--- src/rtl/rv32i_bus_bridge.sv ---
// Purpose : single-outstanding bridge from an RV32I core data/instr bus to a
//           ROM word port, a RAM word port and a two-register GPIO page.
// Latency : ROM/RAM 1+WAIT+1 cycles from accept; GPIO and errors 1 cycle.
// Backpr. : requests are accepted only in IDLE; anything presented while busy
//           is ignored, so the core must hold its request until bus_ready.
// Ports   : clk/rst (async active-low); bus_* core request/response;
//           rom_* / ram_* synchronous word-addressed memories (data one cycle
//           after address); gpio_out register, gpio_in asynchronous input.
module rv32i_bus_bridge #(
  parameter logic [31:0] ROM_BASE      = 32'h0040_0000,
  parameter logic [31:0] RAM_BASE      = 32'h1001_0000,
  parameter logic [31:0] IO_BASE       = 32'h1002_4000,
  parameter int unsigned MEM_SIZE_LOG2 = 12,
  parameter int unsigned ROM_WAIT      = 1,   // 0..7
  parameter int unsigned RAM_WAIT      = 1    // 0..7
) (
  input  logic                     clk,
  input  logic                     rst,
  input  logic [31:0]              bus_addr,
  input  logic [31:0]              bus_wrdata,
  input  logic                     bus_wren,
  input  logic                     bus_rden,
  output logic [31:0]              bus_rddata,
  output logic                     bus_ready,
  output logic                     bus_err,
  output logic [MEM_SIZE_LOG2-3:0] rom_addr,
  input  logic [31:0]              rom_rddata,
  output logic [MEM_SIZE_LOG2-3:0] ram_addr,
  output logic [31:0]              ram_wrdata,
  output logic                     ram_we,
  input  logic [31:0]              ram_rddata,
  output logic [31:0]              gpio_out,
  input  logic [31:0]              gpio_in
);

  localparam int unsigned AW = MEM_SIZE_LOG2 - 2;

  typedef enum logic [1:0] {
    IDLE = 2'd0,
    WAIT = 2'd1,
    RESP = 2'd2
  } state_t;

  state_t r_state;
  state_t w_state_nxt;

  logic [2:0]  r_cnt;
  logic [AW-1:0] r_idx;
  logic [31:0] r_wrdata;
  logic        r_is_wr;
  logic        r_is_ram;
  logic        r_err;
  logic        r_ram_we;
  logic [31:0] r_rddata;
  logic [31:0] r_gpio_out;
  logic [31:0] r_sync1;
  logic [31:0] r_sync2;

  logic                     w_req;
  logic                     w_accept;
  logic                     w_hit_rom;
  logic                     w_hit_ram;
  logic                     w_hit_io;
  logic                     w_off_ok;
  logic                     w_err;
  logic [MEM_SIZE_LOG2-1:0] w_off;
  logic [AW-1:0]            w_idx_bus;
  logic [AW-1:0]            w_idx_mux;
  logic [31:0]              w_io_rdata;

  assign w_req     = bus_rden | bus_wren;
  assign w_accept  = (r_state == IDLE) & w_req;
  assign w_off     = bus_addr[MEM_SIZE_LOG2-1:0];
  assign w_idx_bus = bus_addr[MEM_SIZE_LOG2-1:2];

  assign w_hit_rom = (bus_addr[31:MEM_SIZE_LOG2] == ROM_BASE[31:MEM_SIZE_LOG2]);
  assign w_hit_ram = (bus_addr[31:MEM_SIZE_LOG2] == RAM_BASE[31:MEM_SIZE_LOG2]);
  assign w_hit_io  = (bus_addr[31:MEM_SIZE_LOG2] == IO_BASE[31:MEM_SIZE_LOG2]);
  assign w_off_ok  = (w_off == '0) | (w_off == MEM_SIZE_LOG2'(4));

  assign w_err = (bus_rden & bus_wren)
               | (bus_addr[1:0] != 2'b00)
               | ~(w_hit_rom | w_hit_ram | w_hit_io)
               | (w_hit_rom & bus_wren)
               | (w_hit_io & ~w_off_ok);

  // Offset 4 selects the synchronized input, offset 0 the output register.
  assign w_io_rdata = w_off[2] ? r_sync2 : r_gpio_out;

  always_ff @(posedge clk or negedge rst) begin
    if (!rst) r_state <= IDLE;
    else      r_state <= w_state_nxt;
  end

  always_comb begin
    w_state_nxt = r_state;
    case (r_state)
      IDLE: if (w_req) w_state_nxt = (w_err | w_hit_io) ? RESP : WAIT;
      WAIT: if (r_cnt == 3'd0) w_state_nxt = RESP;
      RESP: w_state_nxt = IDLE;
      default: w_state_nxt = IDLE;
    endcase
  end

  always_ff @(posedge clk or negedge rst) begin
    if (!rst) begin
      r_cnt      <= 3'd0;
      r_idx      <= '0;
      r_wrdata   <= 32'd0;
      r_is_wr    <= 1'b0;
      r_is_ram   <= 1'b0;
      r_err      <= 1'b0;
      r_ram_we   <= 1'b0;
      r_rddata   <= 32'd0;
      r_gpio_out <= 32'd0;
    end else if (w_accept) begin
      r_idx    <= w_idx_bus;
      r_wrdata <= bus_wrdata;
      r_is_wr  <= bus_wren;
      r_is_ram <= w_hit_ram;
      r_err    <= w_err;
      r_cnt    <= w_hit_ram ? 3'(RAM_WAIT) : 3'(ROM_WAIT);
      // The write strobe covers only the first WAIT cycle.
      r_ram_we <= ~w_err & w_hit_ram & bus_wren;
      if (w_err) begin
        r_rddata <= 32'd0;
      end else if (w_hit_io) begin
        if (bus_wren) begin
          r_rddata <= 32'd0;
          if (w_off == '0) r_gpio_out <= bus_wrdata;
        end else begin
          r_rddata <= w_io_rdata;
        end
      end
    end else begin
      r_ram_we <= 1'b0;
      if (r_state == WAIT) begin
        if (r_cnt == 3'd0) begin
          // Writes complete with zero and clear the held read value.
          r_rddata <= r_is_wr  ? 32'd0 :
                      r_is_ram ? ram_rddata : rom_rddata;
        end else begin
          r_cnt <= r_cnt - 3'd1;
        end
      end
    end
  end

  always_ff @(posedge clk or negedge rst) begin
    if (!rst) begin
      r_sync1 <= 32'd0;
      r_sync2 <= 32'd0;
    end else begin
      r_sync1 <= gpio_in;
      r_sync2 <= r_sync1;
    end
  end

  // While IDLE the memories see the incoming address so their one-cycle read
  // latency is already paid by the first WAIT cycle; this makes a zero wait
  // setting usable. Held at zero while in reset.
  assign w_idx_mux = (r_state == IDLE) ? w_idx_bus : r_idx;
  assign rom_addr  = rst ? w_idx_mux : '0;
  assign ram_addr  = rst ? w_idx_mux : '0;

  assign ram_wrdata = r_wrdata;
  assign ram_we     = r_ram_we;
  assign gpio_out   = r_gpio_out;
  assign bus_rddata = r_rddata;
  assign bus_ready  = (r_state == RESP);
  assign bus_err    = (r_state == RESP) & r_err;

endmodule

--- config.mk ---
export PLATFORM = ihp-sg13g2
export DESIGN_NAME = rv32i_bus_bridge
export DESIGN_NICKNAME = d
export VERILOG_FILES = /design/src/rtl/rv32i_bus_bridge.sv
export SDC_FILE = /design/constraint.sdc
export NUM_CORES = 1
export LEC_CHECK = 0
export ABC_CLOCK_PERIOD_IN_PS = 1800
export BUFFER_PORTS_ARGS = -buffer_cell sg13g2_buf_2
export CORE_MARGIN = 20
export CORE_UTILIZATION = 45
export CTS_BUF_LIST = sg13g2_buf_8
export CTS_CLUSTER_SIZE = 4
export DETAILED_ROUTE_END_ITERATION = 16
export PLACE_DENSITY = 0.82
export SLEW_MARGIN = 20
export SYNTH_ARGS = -nofsm -noshare
export SYNTH_HDL_FRONTEND = slang
export SYNTH_SLANG_ARGS = --single-unit
--- constraint.sdc ---
create_clock -name clk -period 1.8 [get_ports clk]
set_input_delay 0.18 -clock clk [delete_from_list [all_inputs] [get_ports clk]]
set_output_delay 0.18 -clock clk [all_outputs]
set_load 0.005 [all_outputs]
==> metrics.txt, run 1 <==
outcome=finished, violations left; failing checks=fanout limit; PortBufs=282; Synth area leaders=dfrbpq_1, mux2_1, o21ai_1; post-route ant nets=0; RSZ-0062 raised after global routing=false; GPL Wtd Cong=0.633; YS warnings=1; Max Clock Skew=0.00844 ns; Hold WS=0.0757 ns; DR vias=5785; critical path class=reg2reg; Pleak=0.911 uW; IO Pins=283; largest net degree at the start of global routing=17; GR Util All Layers=0.0921; CTS tree=built; DRT iter0 DRCs=285; CTS Root Cell=buf_8; Pwr Density=673 nW/um^2; post-layout util=0.607; Syn Inst Count=581; period utilization=0.872; Fmax=637 MHz; Routed WL=33000 um; prevailing post-synth register cell=dfrbpq_1; share of cells above drive strength 1=0.357; Worst-Skew Late Latency=0.30 ns; Tightest Pin Transition=0.551 ns; Top Usage Layer GRT=Metal2; top cells by count, synth=mux2_1, dfrbpq_1, buf_1; count leader, synth=mux2_1; FP Rows=46; drt wl/cell=33.1 um; Avg Cell Area, Syn=24.3 um^2; via-per-instance ratio=5.80; Worst setup EP type=flip-flop; Max Root-Sink Buffers=3; Netlist cell types=25; Metal4 usage=0.000747; Final setup viols=0; top cell type's share of synthesized area=0.622; Post-Synthesis Net Count=745; clk sink count=179; initial antenna violation count=0; max cap viols=0; Seq/Total Area, Yosys=0.622; Startpoint Class=flip-flop; Fin. Hold Viols=0; die width=217 um; setup TNS=0 ns; Tapcells=0; htree depth=5; CTS buffer count=49; Die Y=217 um; max-fanout violation count=1; Critical Path Fanout Max=8; Starting Density=0.459; drt drc=0; fin crit period=1.57 ns; drt first pass iters=4; core area=30700 um^2; Syn Std Cell Area=14100 um^2; final worst slack=0.230 ns; Peak VDD IR=0.00622 V; total power=12600 uW; Synth-to-Final Area Change=32.2%; Fill cells=1477; post-DP HPWL=26100 um; die outline area=47100 um^2; number of register bits inferred by synthesis=179; max-slew violations=0; total global routing overflow=0; vias in the first global route=6123; post-cts resize count=0; GRT Metal3 Usage=0.138; Worst-path clk slew=0.03 ns; fin nets=1150; required time of the critical path=1.98 ns; Max-Slew Margin vs Limit=0.780; Crit path arrival time=1.75 ns; first-pass GRT wire length=48500 um; DP Worst Slack=0.102 ns; Metal2 usage=0.241; HP Class=in2reg; Antenna diodes=0; area leader, netlist=dfrbpq_1
[flip-flops by register name (all words and copies together) (netlist names)]
signal	flops
bus_rddata	32
gpio_out	32
r_sync1	32
r_sync2	32
ram_wrdata	32
r_idx	10
r_cnt	3
r_state	2
r_err	1
r_is_ram	1
r_is_wr	1
ram_we	1
[power by group]
part | total (uW) | internal [uW] | switching, uW
clock | 3180 | 2010 | 1170
sequential | 6880 | 6560 | 314
combinational | 2490 | 1460 | 1030
[cells in the final DEF (no fill, tap or decap)]
| cell | n |
|---|---|
| nor3_1 | 2 |
| nor2_1 | 9 |
| nand3_1 | 33 |
| buf_2 | 297 |
| or2_1 | 5 |
| dfrbpq_1 | 179 |
| buf_1 | 68 |
| and4_1 | 1 |
| and3_1 | 1 |
| a21oi_1 | 3 |
| o21ai_1 | 39 |
| buf_8 | 52 |
| inv_1 | 19 |
| nand2_1 | 37 |
| dlygate4sd3_1 | 32 |
| nor2b_1 | 2 |
| nor4_2 | 4 |
| nand2b_1 | 4 |
| nor4_1 | 4 |
| nand3b_1 | 1 |
| buf_4 | 3 |
| mux2_1 | 180 |
| nand4_1 | 4 |
| and2_1 | 13 |
| a22oi_1 | 4 |
| a221oi_1 | 1 |
[timing repair]
item,in CTS,in global routing
setup buffers,0,0
hold buffers,32,0
hold endpoints to repair,32,0
[routing by layer]
metal	share of wire	wire length, um
Metal2	0.55	18100
Metal4	0.023	758
Metal5	0.00070	23
Metal3	0.43	14000
[path summary, 6_finish.rpt]
path	startpoint	endpoint	cells after the start	slack, ns
setup reg to reg	r_state[0]	bus_rddata[5]	7	0.23
max in group asynchronous	rst	bus_rddata[7]	4	0.96
setup / recovery	r_state[0]	bus_rddata[5]	7	0.23
hold / removal	bus_wrdata[27]	gpio_out[27]	2	0.08
hold reg to reg	r_sync1[19]	r_sync2[19]	0	0.19
min in group asynchronous	rst	r_sync2[17]	2	0.30
[cell type report]
type                       instances  area [um^2]  share of cell area
multi-input combinational        347         4790               0.257
clock inverter                    13         70.8             0.00380
inverter                           6         32.7             0.00175
sequential                       179         8770               0.470
timing repair buffer             403         3820               0.205
clock buffer                      49         1160              0.0620
[cells by family after synthesis]
logic type	share of synthesized area
and+or+nand+nor	0.0768
AOI/OAI and AO/OA	0.0311
muxes	0.232
DFF	0.622
buffers and inverters	0.0384
[critical path, cell delays in order (launching register included)]
cell      delay (ns)
dfrbpq_1        0.21
or2_1           0.21
nor4_2          0.37
buf_8           0.18
buf_1           0.13
nand3_1         0.10
o21ai_1         0.11
mux2_1          0.13
[through the flow]
step           std cells  instance area, um^2
2_1_floorplan        581                14100
3_3_place_gp         903                16900
3_5_place_dp         903                16900
4_1_cts              997                18600
5_1_grt              997                18600
6_report             997                18600
(Power assumes the default switching activity.)
==> run 2, diff against run 1 <==
--- a/config.mk
+++ b/config.mk
@@ -5,14 +5,14 @@
 export SDC_FILE = /design/constraint.sdc
 export NUM_CORES = 1
 export LEC_CHECK = 0
-export ABC_CLOCK_PERIOD_IN_PS = 1800
+export ABC_CLOCK_PERIOD_IN_PS = 1300
 export BUFFER_PORTS_ARGS = -buffer_cell sg13g2_buf_2
 export CORE_MARGIN = 20
 export CORE_UTILIZATION = 45
 export CTS_BUF_LIST = sg13g2_buf_8
 export CTS_CLUSTER_SIZE = 4
 export DETAILED_ROUTE_END_ITERATION = 16
-export PLACE_DENSITY = 0.82
+export PLACE_DENSITY = 0.85
 export SLEW_MARGIN = 20
 export SYNTH_ARGS = -nofsm -noshare
 export SYNTH_HDL_FRONTEND = slang
==> constraint.sdc (replaced) <==
create_clock -name clk -period 1.3 [get_ports clk]
set_input_delay 0.13 -clock clk [delete_from_list [all_inputs] [get_ports clk]]
set_output_delay 0.13 -clock clk [all_outputs]
set_load 0.005 [all_outputs]
==> run 2 against run 1 <==
  * The run still ends with fanout limit unresolved
  * Flip-flop and latch count is the same
  * Via count grew 4.8%
  * Cell area grew 4.1%
  * Sequential share of layout area shrank 1.9 points
  * Combinational power grew 52%
  * Power grew 41%
  * Cell count grew 3.4%
  * Largest power group unchanged
==> metrics.txt, run 2 (synthesis gave the netlist of run 1 again) <==
Worst path max stage delay=0.20 ns (-0.17 ns); most frequent cells in the layout=buf_2, mux2_1, dfrbpq_1; Startpoint Class=flip-flop; period utilization=0.967 (+0.0949); Worst-path clk slew=0.03 ns (about the same); Peak VDD IR=0.0176 V (+180%); Worst setup EP type=flip-flop; drt wl/cell=34.2 um (+3.4%); CTS tree=built; core area=30700 um^2 (unchanged); fin crit period=1.26 ns (-0.313 ns); Antenna diodes=0 (unchanged); Fin. Hold Viols=0 (unchanged); Worst-Skew Late Latency=0.31 ns (about the same); HP Class=in2reg; Tapcells=0 (unchanged); via-per-instance ratio=5.88 (+1.4%); drt first pass iters=4 (unchanged); max cap viols=0 (unchanged); FP Rows=46 (unchanged); GRT Metal3 Usage=0.140 (+0.00187); initial antenna violation count=0 (unchanged); failing checks=fanout limit; Critical Path Fanout Max=6 (-2); Max-Slew Margin vs Limit=0.875 (+0.0948); WP buf/inv=3 (+1); Inst Count DP=916 (+1.4%); DR vias=6065 (+4.8%); IO Pins=283 (unchanged); CTS Root Cell=buf_8; Pleak=0.890 uW (-2.3%); crit-path most repeated cell=buf_8; post-route ant nets=0 (unchanged); outcome=finished, violations left; largest net degree at the start of global routing=17 (unchanged); Hold WS=0.0313 ns (-0.0444 ns); CP max stage cell=dfrbpq_2; Post-Layout Cell Count=1031 (+3.4%); first-pass GRT wire length=50200 um (+3.5%); Starting Density=0.459 (unchanged); Metal2 usage=0.255 (+0.0140); vias in the first global route=6177 (+0.88%); clk sink count=179 (unchanged); Max Clock Skew=0.0111 ns (+0.00271 ns); Metal4 usage=0.00103 (+0.000280); GR Util All Layers=0.0957 (+0.00366); Final setup viols=0 (unchanged); Synth-to-Final Area Change=37.7%; post-route cell area=19400 um^2 (+4.1%); htree depth=5 (unchanged); required time of the critical path=1.49 ns (-0.49 ns); total global routing overflow=0 (unchanged); share of cells above drive strength 1=0.373 (+0.0164); post-DP HPWL=26200 um (+0.33%); Crit path arrival time=1.45 ns (-0.30 ns); die width=217 um (unchanged); Max Root-Sink Buffers=3 (unchanged); fin nets=1184 (+3.0%); max-fanout violation count=1 (unchanged); max-slew violations=0 (unchanged); RSZ-0062 raised after global routing=true; critical path class=reg2reg; final worst slack=0.0426 ns (-0.187 ns); worst-path cell chain=or2_2, nor4_2, buf_2, buf_8, buf_8, nand3_1, o21ai_1, mux2_1; Reg2Reg Setup Slack=0.04 ns (-0.19 ns); CTS buffer count=49 (unchanged); DRT iter0 DRCs=394 (+38%); DP Worst Slack=-0.247 ns (-0.350 ns); crit-path leading delay family=simple AND/OR/NAND/NOR gates; PortBufs=282 (unchanged); Placed Area=17200 um^2 (+1.7%); GPL Wtd Cong=0.631 (-0.36%); Pwr Density=914 nW/um^2 (+36%); Fmax=795 MHz (+25%); Routed WL=35200 um (+6.9%); Top Usage Layer GRT=Metal2; leading cell type in the layout, fill and taps excluded=buf_2; Die Y=217 um (unchanged); die outline area=47100 um^2 (unchanged); Tightest Pin Transition=0.313 ns (-0.238 ns); drt drc=0 (unchanged)
-- run 2: cell types whose count changed in the layout (fill, tap and decap cells not counted), moves of 2 or more --
| cell | delta |
|---|---|
| buf_16 | +2 |
| buf_8 | +16 |
| dfrbpq_1 | -2 |
| buf_1 | -3 |
| dlygate4sd3_1 | +14 |
| buf_4 | +6 |
| dfrbpq_2 | +2 |
-- run 2: path summary, 6_finish.rpt --
kind / start / to / depth (start not counted)
max: r_state[0] / bus_rddata[3] / 8
min: bus_wrdata[26] / gpio_out[26] / 2
max reg2reg: r_state[0] / bus_rddata[3] / 8
min reg2reg: r_sync1[14] / r_sync2[14] / 0
max in group asynchronous: rst / ram_wrdata[11] / 4
min in group asynchronous: rst / r_sync2[23] / 2
-- run 2: stage by stage --
stage          utilization  power, uW  setup TNS [ns]
2_1_floorplan            -      11500           -1.57
6_report             0.632      17700               0
5_1_grt              0.632      18400          -0.201
4_1_cts              0.619      17600               0
3_3_place_gp         0.559      13000          -11.02
3_5_place_dp         0.559      13100          -11.72
-- run 2: final cells by class --
class	count	area (um^2)
Clock buffer	49	1160
Multi-Input combinational cell	347	4800
Inverter	6	32.7
Fill cell	1401	11300
Clock inverter	13	70.8
Sequential cell	179	8770
Timing Repair Buffer	437	4580
-- run 2: worst register-to-register path, stage delays in order (launching register included) --
cell and delay [ns]:
dfrbpq_2 0.20, or2_2 0.18, nor4_2 0.09, buf_2 0.14, buf_8 0.10, buf_8 0.08, nand3_1 0.11, o21ai_1 0.13
mux2_1 0.12
-- run 2: repair_timing --
| action | in CTS | in global routing |
|---|---|---|
| hold buffers | 36 | 10 |
| hold endpoints to repair | 37 | 16 |
| pin swaps | 3 | 10 |
| setup buffers | 2 | 5 |
| resized for setup | 3 | 22 |
| setup endpoints to repair | 45 | 97 |
-- run 2: layer usage --
layer / wire length, um / up-vias
Metal1: - / 3088
Metal2: 20000 / 2828
Metal3: 14100 / 147
Metal4: 1090 / 2
Metal5: 18 / -
-- run 2: report_power, final --
group	internal, uW	switching, uW
Sequential	9090	457
Combinational	2240	1550
Clock	2790	1610
==> run 3, diff against run 2 <==
--- a/config.mk
+++ b/config.mk
@@ -9,10 +9,10 @@
 export BUFFER_PORTS_ARGS = -buffer_cell sg13g2_buf_2
 export CORE_MARGIN = 20
 export CORE_UTILIZATION = 45
-export CTS_BUF_LIST = sg13g2_buf_8
+export CTS_BUF_LIST = sg13g2_buf_16
 export CTS_CLUSTER_SIZE = 4
 export DETAILED_ROUTE_END_ITERATION = 16
-export PLACE_DENSITY = 0.85
+export PLACE_DENSITY = 0.76
 export SLEW_MARGIN = 20
 export SYNTH_ARGS = -nofsm -noshare
 export SYNTH_HDL_FRONTEND = slang
==> run 3 against run 2 <==
  * The flow still finishes with violations (fanout limit)
  * Clock skew grew 0.00089 ns
  * Via count shrank 3.7%
  * Power grew 18%
  * Sequential power is essentially flat
  * Utilization grew 2.8 points
  * Clock power grew 72%
  * Highest routed layer is now Metal4
  * Combinational power shrank 1%
  * Global-route usage shrank 0.29 points
  * Flip-flop and latch count is the same
  * Cell area grew 4.4%
==> metrics.txt, run 3 (synthesis gave the netlist of run 1 again) <==
post-route ant nets=0 (unchanged); DRT iter0 DRCs=236 (-40%); GPL Wtd Cong=0.603 (-4.4%); DR vias=5840 (-3.7%); IO Pins=283 (unchanged); Die Y=217 um (unchanged); Max Root-Sink Buffers=3 (unchanged); Pleak=0.862 uW (-3.2%); critical path class=reg2reg; CTS Root Cell=buf_16; required time of the critical path=1.47 ns (-0.02 ns); Critical Path Fanout Max=6 (unchanged); die outline area=47100 um^2 (unchanged); initial antenna violation count=0 (unchanged); share of cells above drive strength 1=0.395 (+0.0217); Hold WS=0.0413 ns (+0.0100 ns); core area=30700 um^2 (unchanged); Fmax=770 MHz (-3.2%); Starting Density=0.459 (unchanged); drt first pass iters=4 (unchanged); FP Rows=46 (unchanged); Routed WL=33200 um (-5.8%); leading cell type in the layout, fill and taps excluded=buf_2; total global routing overflow=0 (unchanged); Crit path arrival time=1.47 ns (+0.02 ns); Max Clock Skew=0.0120 ns (+0.000894 ns); total power=20900 uW (+18%); Antenna diodes=0 (unchanged); Worst-path clk slew=0.02 ns (about the same); Startpoint Class=flip-flop; clk sink count=179 (unchanged); RSZ-0062 raised after global routing=true; PortBufs=282 (unchanged); max cap viols=0 (unchanged); fin nets=1173 (-0.93%); period utilization=1.00 (+0.0323); drt wl/cell=32.5 um (-4.7%); Tapcells=0 (unchanged); Tightest Pin Transition=0.321 ns (+0.00774 ns); CTS tree=built; Fin. Hold Viols=0 (unchanged); post-layout util=0.660 (+0.0276); HP Class=in2reg; max-slew violations=0 (unchanged); drt drc=0 (unchanged); Worst-Skew Late Latency=0.29 ns (-0.02 ns); via-per-instance ratio=5.73 (-2.7%); first-pass GRT wire length=48900 um (-2.7%); Reg2Reg Setup Slack=0.0006 ns (-0.04 ns); vias in the first global route=6206 (+0.47%); outcome=finished, violations left; htree depth=5 (unchanged); most frequent cells in the layout=buf_2, mux2_1, dfrbpq_1; setup TNS=0 ns (unchanged); Max-Slew Margin vs Limit=0.872 (-0.00309); post-DP HPWL=26200 um (about the same); max-fanout violation count=1 (unchanged); Worst setup EP type=flip-flop; failing checks=fanout limit; CTS buffer count=49 (unchanged); die width=217 um (unchanged); Pwr Density=1030 nW/um^2 (+13%); Final setup viols=0 (unchanged); fin crit period=1.30 ns (+0.0420 ns); Peak VDD IR=0.0100 V (-43%); GR Util All Layers=0.0928 (-0.00290); Synth-to-Final Area Change=43.7%; largest net degree at the start of global routing=17 (unchanged)
## run 3: cell count changes in the layout (fill, tap and decap cells not counted), sizes merged
| cell | change |
|---|---|
| dlygate4sd3 | -13 |
| buf | +2 |
## run 3: worst paths after layout
check | end | startpoint | depth (start not counted)
worst min-delay path | gpio_out[28] | bus_wrdata[28] | 2
min in group asynchronous | r_idx[1] | rst | 1
worst max register to register | bus_rddata[12] | r_state[0] | 9
worst min register to register | r_sync2[0] | r_sync1[0] | 0
max in group asynchronous | ram_wrdata[25] | rst | 4
worst max-delay path | bus_rddata[12] | r_state[0] | 9
## run 3: report_power, final
group          internal (uW)  switching (uW)
registers               9100             435
logic                   2260            1490
clock network           5490            2080
## run 3: metal layers
metal,track usage,routed length (um),up-vias
Metal1,-,-,3067
Metal2,0.250,19200,2655
Metal3,0.134,13200,118
Metal4,0.000934,802,0
Metal5,0,0,-
## run 3: stage by stage
stage / instances / setup slack [ns] / cell area, um^2
4_1_cts: 1013 / 0.0128 / 20200
6_report: 1020 / 0.000650 / 20300
5_1_grt: 1020 / -0.0304 / 20300
3_3_place_gp: 918 / -0.226 / 17300
2_1_floorplan: 581 / -0.0545 / 14100
3_5_place_dp: 918 / -0.253 / 17300
## run 3: critical path: stages, from the launching register on
cell and delay (ns):
dfrbpq_2 0.20, or2_1 0.13, buf_2 0.08, nor4_2 0.12, buf_2 0.12, buf_8 0.08
buf_16 0.07, nand3_1 0.09, o21ai_1 0.15, mux2_1 0.14
## run 3: cell type report
cell class	count	area, um^2
repair buffers	426	4370
fillers	1347	10500
multi-input cells	347	4790
clock inverters	13	70.8
inverters	6	32.7
clock buffers	49	2220
flip-flops and latches	179	8770
## run 3: timing repair
item | CTS | global route
setup buffers | 1 | 6
gates resized for setup | 7 | 6
pin swaps | 1 | 4
hold buffers | 32 | 1
endpoints found under the setup margin | 43 | 51
endpoints found under the hold margin | 32 | 1
